$ cat config.mk
export PLATFORM = ihp-sg13g2
export DESIGN_NAME = porta_ctrl_scan_seq
export DESIGN_NICKNAME = d
export VERILOG_FILES = /design/src/rtl/porta_ctrl_scan_seq.sv
export SDC_FILE = /design/constraint.sdc
export NUM_CORES = 1
export LEC_CHECK = 0
export BUFFER_PORTS_ARGS = -buffer_cell sg13g2_buf_2
export CORE_MARGIN = 17
export CORE_UTILIZATION = 49
export CTS_CLUSTER_SIZE = 7
export DETAILED_ROUTE_END_ITERATION = 16
export PLACE_DENSITY = 0.84
export RECOVER_POWER = 100
export SYNTH_ARGS = -nofsm -noshare
export SYNTH_HDL_FRONTEND = slang
export SYNTH_SLANG_ARGS = --single-unit
$ cat constraint.sdc
create_clock -name clk -period 2.17 [get_ports clk]
set_clock_uncertainty 0.1 [all_clocks]
set_input_delay 0.3255 -clock clk [delete_from_list [all_inputs] [get_ports clk]]
set_output_delay 0.3255 -clock clk [all_outputs]
set_load 0.005 [all_outputs]
$ cat src/rtl/porta_ctrl_scan_seq.sv
// rtl/porta_ctrl_scan_seq.sv - hand-controller port select sequencer, debouncer and snapshot reader
//
// Ports:
//   clk, rst           system clock, asynchronous active-high reset
//   mode_kp_wr         1-cycle strobe selecting keypad mode
//   mode_js_wr         1-cycle strobe selecting joystick mode (wins over mode_kp_wr)
//   rd_req, rd_sel     1-cycle read request and controller select (0=ctrl1, 1=ctrl2)
//   c1_in, c2_in       raw active-low controller pins, asynchronous to clk
//   kp_sel_n, js_sel_n active-low common selects, exactly one low at a time
//   rd_data, rd_ack    formatted snapshot byte, valid for the single ack cycle
//   chg_p              1-cycle pulse after any snapshot bit commits
//   scanning           high while inputs are being debounced into snapshots
module porta_ctrl_scan_seq #(
  parameter int SETTLE_CYCLES = 64,
  parameter int DEBOUNCE_CNT  = 4,
  parameter int CNT_W         = 8
) (
  input  logic       clk,
  input  logic       rst,
  input  logic       mode_kp_wr,
  input  logic       mode_js_wr,
  input  logic       rd_req,
  input  logic       rd_sel,
  input  logic [5:0] c1_in,
  input  logic [5:0] c2_in,
  output logic       kp_sel_n,
  output logic       js_sel_n,
  output logic [7:0] rd_data,
  output logic       rd_ack,
  output logic       chg_p,
  output logic       scanning
);

  typedef enum logic {ST_SETTLE, ST_SCAN} state_t;

  localparam logic MODE_JS = 1'b0;
  localparam logic MODE_KP = 1'b1;
  localparam logic [CNT_W-1:0] SETTLE_LAST = CNT_W'(SETTLE_CYCLES - 1);
  localparam logic [CNT_W-1:0] DB_LAST     = CNT_W'(DEBOUNCE_CNT - 1);

  state_t                        state;
  logic                          mode;
  logic [CNT_W-1:0]              settle_cnt;
  logic [1:0][5:0]               sync1;
  logic [1:0][5:0]               sync2;
  // snap[mode][ctrl]
  logic [1:0][1:0][5:0]          snap;
  // db_cnt[ctrl][bit], shared by both modes because a mode change clears it
  logic [1:0][5:0][CNT_W-1:0]    db_cnt;

  logic                          new_mode;
  logic                          want_change;
  logic [1:0][5:0][CNT_W-1:0]    db_cnt_nxt;
  logic [1:0][5:0]               snap_cur_nxt;
  logic                          any_commit;

  function automatic logic [7:0] fmt(input logic [5:0] v);
    fmt = {1'b0, v[5], v[4], 1'b1, v[3:0]};
  endfunction

  // JS is checked first so it wins when both strobes arrive together;
  // a strobe for the mode already selected leaves new_mode == mode.
  always_comb begin
    new_mode = mode;
    if (mode_js_wr)
      new_mode = MODE_JS;
    else if (mode_kp_wr)
      new_mode = MODE_KP;
    want_change = (new_mode != mode);
  end

  // Per-bit debounce against the current mode's snapshot. A bit commits on
  // the DEBOUNCE_CNT-th consecutive synchronised sample that disagrees.
  always_comb begin
    db_cnt_nxt   = db_cnt;
    snap_cur_nxt = snap[mode];
    any_commit   = 1'b0;
    for (int c = 0; c < 2; c++) begin
      for (int b = 0; b < 6; b++) begin
        if (sync2[c][b] == snap[mode][c][b]) begin
          db_cnt_nxt[c][b] = '0;
        end else if (db_cnt[c][b] >= DB_LAST) begin
          snap_cur_nxt[c][b] = sync2[c][b];
          db_cnt_nxt[c][b]   = '0;
          any_commit         = 1'b1;
        end else begin
          db_cnt_nxt[c][b] = db_cnt[c][b] + CNT_W'(1);
        end
      end
    end
  end

  always_ff @(posedge clk or posedge rst) begin
    if (rst) begin
      state      <= ST_SETTLE;
      mode       <= MODE_JS;
      js_sel_n   <= 1'b0;
      kp_sel_n   <= 1'b1;
      settle_cnt <= '0;
      db_cnt     <= '0;
      sync1      <= {2{6'h3F}};
      sync2      <= {2{6'h3F}};
      snap       <= {4{6'h3F}};
      rd_data    <= 8'h00;
      rd_ack     <= 1'b0;
      chg_p      <= 1'b0;
      scanning   <= 1'b0;
    end else begin
      sync1 <= {c2_in, c1_in};
      sync2 <= sync1;

      // Reads use the registered snapshot, so a commit on the same edge is
      // not visible until the following read.
      rd_ack  <= rd_req;
      rd_data <= rd_req ? fmt(snap[mode][rd_sel]) : 8'h00;

      chg_p <= 1'b0;

      if (want_change) begin
        mode       <= new_mode;
        js_sel_n   <= (new_mode == MODE_KP);
        kp_sel_n   <= (new_mode == MODE_JS);
        settle_cnt <= '0;
        db_cnt     <= '0;
        state      <= ST_SETTLE;
        scanning   <= 1'b0;
      end else if (state == ST_SETTLE) begin
        if (settle_cnt >= SETTLE_LAST) begin
          state    <= ST_SCAN;
          scanning <= 1'b1;
        end else begin
          settle_cnt <= settle_cnt + CNT_W'(1);
        end
      end else begin
        db_cnt     <= db_cnt_nxt;
        snap[mode] <= snap_cur_nxt;
        chg_p      <= any_commit;
      end
    end
  end

endmodule

==> run summary, run 1 <==
The number of levels in the clock H-tree came out at 4. The internal power came out at 3.26 mW. The sequential cells in the finished layout cover a total of 4510 µm². The iteration count of the initial detailed-routing pass came out at 4.

The mean instance size in the synthesized netlist came out at 21.0 µm². The number of endpoints with negative hold slack in the final report came out at 0. The horizontal extent of the die is 159 µm. The final antenna diode count came out at 0. The peak supply drop is 0.00759 V. The post-synthesis to final-layout area growth came out at 10.9%. The count of antenna-violating nets left after detailed routing is 0. The effective utilization at floorplan came out at 50.7%.

The setup path with the least slack is of type reg2reg. The clock passes through at most 2 buffers. The power share of the sequential group came out at 65.8%. Hold timing on the final database bottoms out at a slack of 55.1 ps. The number of nets in the layout came out at 459. The distinct cell type count after synthesis came out at 27.

The worst register-to-register path ends at snap[17]$_DFFE_PP1P_. The sort of element at the start of the critical path is a flip-flop. The transition time of the tightest slew-check pin is 373 ps. In this run the clock root is driven by a sg13g2_buf_4.

The number of antenna violations at the first check in global routing is 0. The worst setup path is captured at a flip-flop. In this run, CTS created clock tree buffers numbering 17. Entering global routing, the biggest net connects 17 pins. The tapcell count came out at 0. Of all nets on the critical path, the largest fanout is 7. The type of the tightest min-delay check is in2reg. For this run, the leading register cell type out of synthesis is sg13g2_dfrbpq_1. The number of failing setup endpoints in the final timing report is 0. The final critical-path setup slack came out at 630 ps. Counting every net in the synthesized netlist gives 381. The total cell area at the placement stage is 7870 µm². The startpoint identified for the worst register-to-register timing path is mode$_DFFE_PP0P_. The required time of the worst setup path is 2280 ps.

The sum of net half-perimeters after detailed placement came out at 8.00 mm. Once the clock tree was built, the setup fixing pass inserted 0 buffers. The number of max-capacitance violations reported came out at 0. The number of DRC markers in iteration 0 came out at 206. The number of placed I/O pins is 31. Of the total power, the clock network draws 24.6%.

The global route total overflow is 0. For this run, the register share of the synthesized area comes to 59.2%. Detailed routing inserted a total of 2743 vias. The sink count of the clock tree came out at 92. After clock tree synthesis, the clock-pin slew on the worst setup and hold paths is 40 ps.

The count of fill cells added during filler insertion is 760. The share of power burned in combinational logic came out at 9.6%. The length in cells of the worst reg-to-reg path is 5. The post-synthesis instance area is 7620 µm². The timing startpoint of the critical path is mode$_DFFE_PP0P_. The post-place setup slack came out at 653 ps. Of the total power, the share spent switching nets is 16.6%. The via count of the first global-routing pass came out at 2938. The overall die area came out at 25200 µm². The clock insertion delay at the later pin of the skew report came out at 330 ps. Across all register-to-register paths, the minimum setup slack is 630 ps. The achievable frequency is 649 MHz.

The power density normalized to cell area came out at 463 nW/µm². The data arrival time at the worst-slack endpoint came out at 1650 ps. In the finished design, the share of the clock period the worst path needs comes to 71.0%. The max-fanout violation count is 1. The cell leakage power came out at 467 nW. The count of yosys warnings during synthesis came out at 1. The overall routed net length came out at 10.7 mm. The max-slew violation total from the final report is 0. Setup repair after global routing left no endpoint under its margin.

The routed wire length per instance came out at 24.1 µm. The multi-input logic area is 2660 µm². The run finished, with violations left.

The minimum period implied by the final worst setup slack is 1540 ps. The via-per-instance ratio is 6.19. The final total negative setup slack is 0 ps. In the layout the commonest cells are 92 x sg13g2_dfrbpq_1, 48 x sg13g2_buf_1, 46 x sg13g2_mux2_1.

The region available for standard cell placement spans 15000 µm². The congestion estimate from routability-driven global placement came to 0.481. The register bit count reported by yosys is 92. Synthesis produced 363 cells. Summed over all nets, the switching power comes to 0.648 mW. The checks that failed: fanout limit. The first-pass GRT wire length is 17.8 mm. The post-route cell area is 8450 µm². Summing internal, switching and leakage power gives 3.91 mW. The most common library cell in the layout ignoring fill and taps is sg13g2_dfrbpq_1. The capture point of the worst path is snap[17]$_DFFE_PP1P_. In the routed design, unresolved DRC markers number 0. The fraction of layout cells with a size suffix above 1 is 8.80%. The count of standard-cell rows came out at 32.

TritonCTS built the clock tree. Global routing consumed, over all layers together, 6.06% of the routing resources. The die outline height came out at 159 µm.

Headroom to the max-slew limit came out at 85.1%. In this run the tool buffered the top-level ports with 29 buffer cells.
[kinds of logic (layout without fill, tap and decap cells)]
logic type / Yosys count / in the layout / synth area share [%]
compound gates: 46 / 46 / 5.93
xor+xnor: 17 / 17 / 3.24
buf+inv: 46 / 126 / 5.57
flops: 92 / 92 / 59.2
mux: 53 / 53 / 13.2
other cells: 1 / 1 / 0.0953
simple gates: 108 / 108 / 12.8
[sequential cells by signal, summed over array words and instances, names as in the netlist]
signal,flops
db_cnt,24
scanning,1
state,1
settle_cnt,8
sync1,12
sync2,12
snap,24
kp_sel_n,1
mode,1
rd_data,7
chg_p,1
[synth_stat cells (10+ instances only)]
| library cell | count | share of area, % |
|---|---|---|
| sg13g2_a22oi_1 | 11 | 1.6 |
| sg13g2_nor2b_1 | 14 | 1.7 |
| sg13g2_dfrbpq_1 | 92 | 59 |
| sg13g2_a21oi_1 | 18 | 2.1 |
| sg13g2_mux2_1 | 38 | 9.1 |
| sg13g2_nand2_1 | 22 | 2.1 |
| sg13g2_and2_1 | 11 | 1.3 |
| sg13g2_mux2_2 | 14 | 3.7 |
| sg13g2_o21ai_1 | 13 | 1.5 |
| sg13g2_xor2_1 | 17 | 3.2 |
| sg13g2_nand3b_1 | 10 | 1.7 |
| sg13g2_nand4_1 | 10 | 1.4 |
| sg13g2_nor2_1 | 22 | 2.1 |
| sg13g2_inv_1 | 28 | 2.0 |
[worst max-delay path: stages (launching register included)]
cell and delay [ps]:
sg13g2_dfrbpq_1 240, sg13g2_buf_1 200, sg13g2_nand3b_1 350, sg13g2_buf_1 200, sg13g2_buf_1 160, sg13g2_mux2_1 160
[layout make-up]
type / instances / area share, %
repair buffers: 77 / 8.35
tie cells: 1 / 0.0859
clock inverters: 4 / 0.258
inverters: 28 / 1.80
multi-input cells: 224 / 31.5
flip-flops and latches: 92 / 53.3
clock buffers: 17 / 4.64
[worst min-delay path by stage]
stage / startpoint / end / slack (ps) / depth (start not counted)
detailed placement: sync1[4]$_DFF_PP1_ / sync2[4]$_DFF_PP1_ / 80 / 0
global route: mode_js_wr / mode$_DFFE_PP0P_ / 30 / 2
global placement: sync1[3]$_DFF_PP1_ / sync2[3]$_DFF_PP1_ / 80 / 0
floorplan: sync1[0]$_DFF_PP1_ / sync2[0]$_DFF_PP1_ / 80 / 0
finish: mode_js_wr / mode$_DFFE_PP0P_ / 60 / 2
CTS: rd_req / rd_data[4]$_DFF_PP0_ / 8 / 1
[per-stage QoR]
stage | util, % | std cells
2_1_floorplan | - | 363
3_3_place_gp | 52.3 | 409
3_5_place_dp | 52.3 | 409
4_1_cts | 56.4 | 442
5_1_grt | 56.2 | 443
6_report | 56.2 | 443
[timing repair]
item	in CTS	in global routing
hold buffers	12	1
resized for setup	0	0
endpoints found under the hold margin	12	1
[power by group through the flow]
stage / combinational (mW) / clock [mW] / sequential [mW]
5_1_grt: 0.416 / 1.05 / 2.58
6_report: 0.377 / 0.961 / 2.57
4_1_cts: 0.387 / 0.982 / 2.57
2_1_floorplan: 0.291 / 0 / 2.58
3_5_place_dp: 0.370 / 0 / 2.59
3_3_place_gp: 0.356 / 0 / 2.59
[layer usage]
metal | routed length [µm] | track usage, % | vias to the layer above
Metal5 | 13 | 0 | -
Metal3 | 4440 | 9.08 | 46
Metal4 | 241 | 0.107 | 2
Metal1 | - | - | 1462
Metal2 | 5970 | 15.9 | 1233
(Power assumes the default switching activity.)
==> run 2, diff against run 1 <==
Clock period 2.17 ns to 1.4 ns, I/O delays scaled along.
==> run summary, run 2 (synthesis results as in run 1) <==
The number of vias in the routed layout came out at 2716 (-0.98%). The number of antenna violations at the first check in global routing came out at 0 (unchanged). The transition time of the tightest slew-check pin is 265 ps (-108 ps). The number of nets in the layout is 468 (+2.0%). The number of buffers created by CTS came out at 17 (unchanged). Among all stages on the critical path, the largest delay is contributed by sg13g2_dfrbpq_1. The horizontal extent of the die is 159 µm (unchanged).

The count of standard-cell rows is 32 (unchanged). The number of endpoints with negative hold slack in the final report is 0 (unchanged). The number of placed I/O pins came out at 31 (unchanged).

The count of buffers inserted at the top-level ports came out at 29 (unchanged). The Metal2 routed wirelength after detailed routing came out at 5.96 mm (-0.18%). The maximum cell stage delay along the critical path came out at 240 ps (-110 ps). The share of the cycle needed by the critical path after routing came to 95.5% (+25 points). The worst setup path is of the reg2reg kind. STA classifies the critical path startpoint as a flip-flop.

The sum of net half-perimeters after detailed placement came to 7.92 mm (-1.0%). The maximum clock path buffer count is 2 (unchanged). The library cells used most frequently in the layout, excluding fill and tap cells, are 92 x sg13g2_dfrbpq_1, 51 x sg13g2_buf_1, 45 x sg13g2_mux2_1. The TritonCTS clock tree is done.

The sink count of the clock tree came out at 92 (unchanged). The routed wire length on Metal3 came to 4.51 mm (+1.6%). The global placement routability congestion came out at 0.476 (-0.85%). The global route total overflow is 0 (unchanged). The final antenna diode count is 0 (unchanged). STA classifies the critical path endpoint as a flip-flop.

The cell family contributing the most delay on the critical path is buffers and inverters. The cell leakage power is 459 nW (-1.7%). The buffer cell driving the clock tree root is sg13g2_buf_4. The internal power was 5.07 mW (+56%). The peak supply drop came out at 0.00688 V (-9.2%). The worst slack on hold paths came out at 68.0 ps (+12.8 ps). The signal on the critical path passes through buf_2, mux2_1, xor2_1, buf_1, nand4_1, a21oi_1. Setup repair after global routing left no endpoint under its margin. The final total negative setup slack is 0 ps (unchanged).

The most common library cell in the layout ignoring fill and taps is sg13g2_dfrbpq_1. The power share of the sequential group is 65.6% (-0.2 points). The residual DRC count came to 0 (unchanged). The iteration count of the initial detailed-routing pass came to 4 (unchanged).

The buffers plus inverters on the worst setup path was 2 (-1). The placeable core region came out at 15000 µm² (unchanged). The max-fanout violation count came out at 1 (unchanged). The min-delay analysis places its worst path in the category in2reg. The post-route cell area came out at 8590 µm² (+1.6%). The minimum period implied by the final worst setup slack came out at 1340 ps (-202 ps). The routed wire length per instance is 23.8 µm (-1.2%). The number of max-capacitance violations reported came out at 0 (unchanged). In the final layout, the registers with the most flip-flops are db_cnt (24), snap (24). The data arrival time at the worst-slack endpoint came to 1450 ps (-200 ps). The routed wire length on Metal4 was 257 µm (+6.6%). The maximum number of pins on one net before global-route repair came out at 17 (unchanged). The overall die area is 25200 µm² (unchanged).

The power density normalized to cell area came out at 708 nW/µm² (+53%). The net switching fraction of the power came out at 16.5% (-0.058 points). The effective utilization at floorplan came to 50.7% (unchanged). The flow ran to the end, but the final reports show violations.

The number of failing setup endpoints in the final timing report came out at 0 (unchanged). The fraction of layout cells with a size suffix above 1 is 9.73% (+0.93 points). The post-synthesis to final-layout area growth is 12.7%. The count of antenna-violating nets left after detailed routing came to 0 (unchanged).

The required time of the worst setup path came to 1510 ps (-770 ps). The total cell area at the placement stage came out at 7980 µm² (+1.5%). The overall routed net length came out at 10.7 mm (+0.77%). The clock insertion delay at the later pin of the skew report is 340 ps (about the same).

The total net switching power is 1.00 mW (+55%). The via-per-instance ratio is 6.01 (-3.0%). The number of DRC markers in iteration 0 is 137 (-33%). The via count of the first global-routing pass is 2870 (-2.3%). The global-route usage over all layers is 6.17% (+0.12 points). The first-pass GRT wire length is 17.8 mm (-0.36%). The worst max-slew margin expressed relative to the limit is 89.4% (+4.3 points).

The maximum fanout along the worst path is 5 (-2). The share of power burned in combinational logic came to 10.0% (+0.4 points). The number of levels in the clock H-tree is 4 (unchanged). The max-slew violation total from the final report came out at 0 (unchanged).

The tapcell count is 0 (unchanged). The achievable frequency is 748 MHz (+15%). The die outline height came out at 159 µm (unchanged). The post-layout total power came out at 6.08 mW (+56%). The final reports fail on fanout limit. The CTS clock-pin slew for the worst setup and hold paths is 30 ps (about the same).

The clock network power share came out at 24.4% (-0.2 points).
## run 2: final timing paths
check / depth (start not counted) / endpoint / start / slack [ps]
setup / recovery: 6 / db_cnt[57]$_DFFE_PP0P_ / mode$_DFFE_PP0P_ / 60
hold reg to reg: 0 / sync2[10]$_DFF_PP1_ / sync1[10]$_DFF_PP1_ / 90
min in group asynchronous: 3 / sync2[10]$_DFF_PP1_ / rst / 190
max in group asynchronous: 4 / snap[17]$_DFFE_PP1P_ / rst / 590
hold / removal: 3 / rd_data[2]$_DFF_PP0_ / rd_sel / 70
setup reg to reg: 6 / db_cnt[57]$_DFFE_PP0P_ / mode$_DFFE_PP0P_ / 60
## run 2: what timing repair did
| item | CTS | global route |
|---|---|---|
| endpoints found under the hold margin | 21 | 0 |
| setup endpoints to repair | 0 | 24 |
| resized for setup | 0 | 2 |
| hold buffers | 15 | 0 |
| setup buffers | 0 | 4 |
## run 2: through the flow
step | util, % | cells | setup WS, ps
global route | 57.1 | 452 | 9.29
global placement | 53.1 | 412 | 93.0
floorplan | - | 363 | 79.0
finish | 57.1 | 452 | 62.5
detailed placement | 53.1 | 412 | 59.1
CTS | 57.4 | 448 | 44.1
## run 2: metal layers
metal | part of all wire (%) | track usage [%] | vias up
Metal2 | 55 | 16.1 | 1187
Metal4 | 2.4 | 0 | 2
Metal1 | - | - | 1489
Metal5 | 0.19 | 0 | -
Metal3 | 42 | 9.37 | 38
## run 2: final cells by class
type                       instances  area, µm²
clock inverter                     4       21.8
fill                             755       6450
tie                                1       7.26
timing repair buffer              86        840
inverter                          28        152
sequential                        92       4510
clock buffer                      17        392
multi-input combinational        224       2670
## run 2: power groups by stage
stage	clock network [mW]	registers, mW	logic (mW)
6_report	1.49	3.99	0.606
3_5_place_dp	0	4.02	0.593
4_1_cts	1.52	3.99	0.623
3_3_place_gp	0	4.01	0.569
5_1_grt	1.61	4.01	0.670
2_1_floorplan	0	3.99	0.451
## run 2: worst reg2reg max path, stage by stage, from the launching register on
cell,delay (ps)
sg13g2_dfrbpq_1,240
sg13g2_buf_2,150
sg13g2_mux2_1,210
sg13g2_xor2_1,170
sg13g2_buf_1,120
sg13g2_nand4_1,130
sg13g2_a21oi_1,90
==> run 3, diff against run 2 <==
Settings changed: CORE_UTILIZATION 49 to 58, PLACE_DENSITY 0.84 to 0.93.
Clock period 1.4 ns to 1.7 ns, I/O delays scaled along.
==> run summary, run 3 (synthesis results as in run 1) <==
TritonCTS built the clock tree. The routed wire length on Metal3 came out at 4.66 mm (+3.2%). The CTS clock-pin slew for the worst setup and hold paths came out at 30 ps (about the same). The final total negative setup slack is 0 ps (unchanged). The routed wire length per instance came out at 25.7 µm (+8.1%). The horizontal extent of the die is 149 µm (-6.4%).

The share of the cycle needed by the critical path after routing came out at 88.5% (-7.1 points). The transition time of the tightest slew-check pin is 288 ps (+22.6 ps). The type of destination of the critical path is a flip-flop. The clock network power share is 24.4% (about the same). The maximum fanout along the worst path came out at 8 (+3). The placeable core region came out at 12500 µm² (-17%).

The power density normalized to cell area came out at 591 nW/µm² (-17%). The sort of element at the start of the critical path is a flip-flop. The via count of the first global-routing pass came to 2845 (-0.87%). The run finished, with violations left. The number of levels in the clock H-tree came out at 4 (unchanged).

The achievable frequency is 665 MHz (-11%). The number of vias in the routed layout is 2842 (+4.6%). The global route total overflow is 0 (unchanged). The global placement routability congestion came out at 0.466 (-2.1%).

The post-layout total power came out at 5.00 mW (-18%). The worst max-slew margin expressed relative to the limit came to 88.5% (-0.90 points). The tapcell count came out at 0 (unchanged). The required time of the worst setup path came out at 1800 ps (+290 ps). The count of buffers inserted at the top-level ports is 29 (unchanged). The global-route usage over all layers came to 7.42% (+1.2 points). The first-pass GRT wire length came out at 18.5 mm (+3.8%). The iteration count of the initial detailed-routing pass came out at 4 (unchanged). The post-synthesis to final-layout area growth is 11.2%. The number of antenna violations at the first check in global routing came out at 0 (unchanged). The internal power came out at 4.17 mW (-18%). The power share of the sequential group is 65.7% (about the same). The critical path in this run is classified as reg2reg. The final reports fail on fanout limit. The library cell used most frequently in the layout, excluding fill and tap cells, is sg13g2_dfrbpq_1. The count of standard-cell rows came to 29 (-9.4%). The number of endpoints with negative hold slack in the final report is 0 (unchanged). The peak supply drop is 0.00540 V (-22%). The type of the tightest min-delay check is reg2reg.

The number of max-capacitance violations reported was 0 (unchanged). The number of DRC markers in iteration 0 came out at 233 (+70%). The number of placed cells counting well taps came out at 407 (-1.2%). The fraction of layout cells with a size suffix above 1 came out at 8.80% (-0.93 points). The count of antenna-violating nets left after detailed routing is 0 (unchanged). Routed signal wires occupy layers up through Metal5. The number of placed I/O pins came out at 31 (unchanged). The library cells used most frequently in the layout, excluding fill and tap cells, are 92 x sg13g2_dfrbpq_1, 48 x sg13g2_buf_1, 44 x sg13g2_mux2_1. Setup repair after global routing left no endpoint under its margin. The final antenna diode count came to 0 (unchanged). The core utilization of the finished layout came out at 67.6% (+11 points).

The max-slew violation total from the final report came out at 0 (unchanged). The max-fanout violation count is 1 (unchanged). The overall die area is 22100 µm² (-12%). The share of power burned in combinational logic came out at 9.9% (about the same).

The sink count of the clock tree came out at 92 (unchanged). The overall routed net length is 11.4 mm (+6.0%). The routed wire length on Metal4 was 469 µm (+82%).

The Metal2 routed wirelength after detailed routing came out at 6.26 mm (+5.1%). The effective utilization at floorplan came out at 60.8% (+10 points). The post-route cell area is 8470 µm² (-1.4%). The residual DRC count came out at 0 (unchanged). The number of buffers created by CTS is 17 (unchanged). The via-per-instance ratio is 6.42 (+6.8%). The die outline height came to 149 µm (-6.4%). The number of nets in the layout is 459 (-1.9%).

The data arrival time at the worst-slack endpoint came out at 1610 ps (+160 ps). The cell leakage power is 311 nW (-32%). In the final layout, the registers with the most flip-flops are db_cnt (24), snap (24). The final cell count without fillers came out at 443 (-2.0%).

The minimum period implied by the final worst setup slack is 1500 ps (+166 ps). The number of failing setup endpoints in the final timing report is 0 (unchanged). The cell sitting at the root of the clock tree is a sg13g2_buf_4.

The maximum number of pins on one net before global-route repair is 17 (unchanged). The total net switching power came out at 0.839 mW (-17%). The clock insertion delay at the later pin of the skew report is 340 ps (about the same).

The buffers inserted during post-CTS setup optimization is 0 (unchanged). The sum of net half-perimeters after detailed placement is 8.21 mm (+3.7%). The maximum clock path buffer count came out at 2 (unchanged). The total cell area at the placement stage is 7860 µm² (-1.5%).

The net switching fraction of the power is 16.8% (+0.23 points).
run 3: stage by stage:
stage               worst slack, ps  hold slack [ps]
finish                          196             92.0
global route                    127             96.0
CTS                             243           0.0602
detailed placement              295             84.5
global placement                391             83.9
floorplan                       334             83.6
run 3: timing repair:
item / in CTS / in global routing
endpoints found under the hold margin: 16 / 1
resized for setup: 0 / 0
hold buffers: 14 / 1
run 3: final cells by class:
type,count,area (µm²)
Clock buffer,17,392
Inverter,28,152
Tie cell,1,7.26
Fill cell,550,4060
Clock inverter,4,21.8
Multi-Input combinational cell,224,2670
Sequential cell,92,4510
Timing Repair Buffer,77,720
run 3: path summary, 6_finish.rpt:
path | startpoint | endpoint | slack [ps] | depth (start not counted)
setup / recovery | mode$_DFFE_PP0P_ | chg_p$_DFF_PP0_ | 200 | 6
hold / removal | sync1[0]$_DFF_PP1_ | sync2[0]$_DFF_PP1_ | 90 | 0
setup reg to reg | mode$_DFFE_PP0P_ | chg_p$_DFF_PP0_ | 200 | 6
hold reg to reg | sync1[0]$_DFF_PP1_ | sync2[0]$_DFF_PP1_ | 90 | 0
max in group asynchronous | rst | chg_p$_DFF_PP0_ | 830 | 4
min in group asynchronous | rst | sync2[8]$_DFF_PP1_ | 140 | 2
run 3: critical path, stage by stage, from the launching register on:
cell and delay (ps):
sg13g2_dfrbpq_1 240, sg13g2_buf_1 250, sg13g2_mux2_1 270, sg13g2_xor2_1 150, sg13g2_a22oi_1 130, sg13g2_and4_1 170
sg13g2_a22oi_1 60
run 3: power groups by stage:
stage | clock network [mW] | logic [mW] | registers [mW]
after global placement | 0 | 0.449 | 3.31
after global routing | 1.33 | 0.546 | 3.30
after CTS | 1.24 | 0.496 | 3.29
after detailed placement | 0 | 0.474 | 3.31
final | 1.22 | 0.494 | 3.29
after floorplan | 0 | 0.371 | 3.29
run 3: per-layer routing:
metal / global-route usage (%) / up-vias
Metal3: 10.8 / 89
Metal4: 0.0208 / 2
Metal5: 0 / -
Metal1: - / 1462
Metal2: 19.9 / 1289
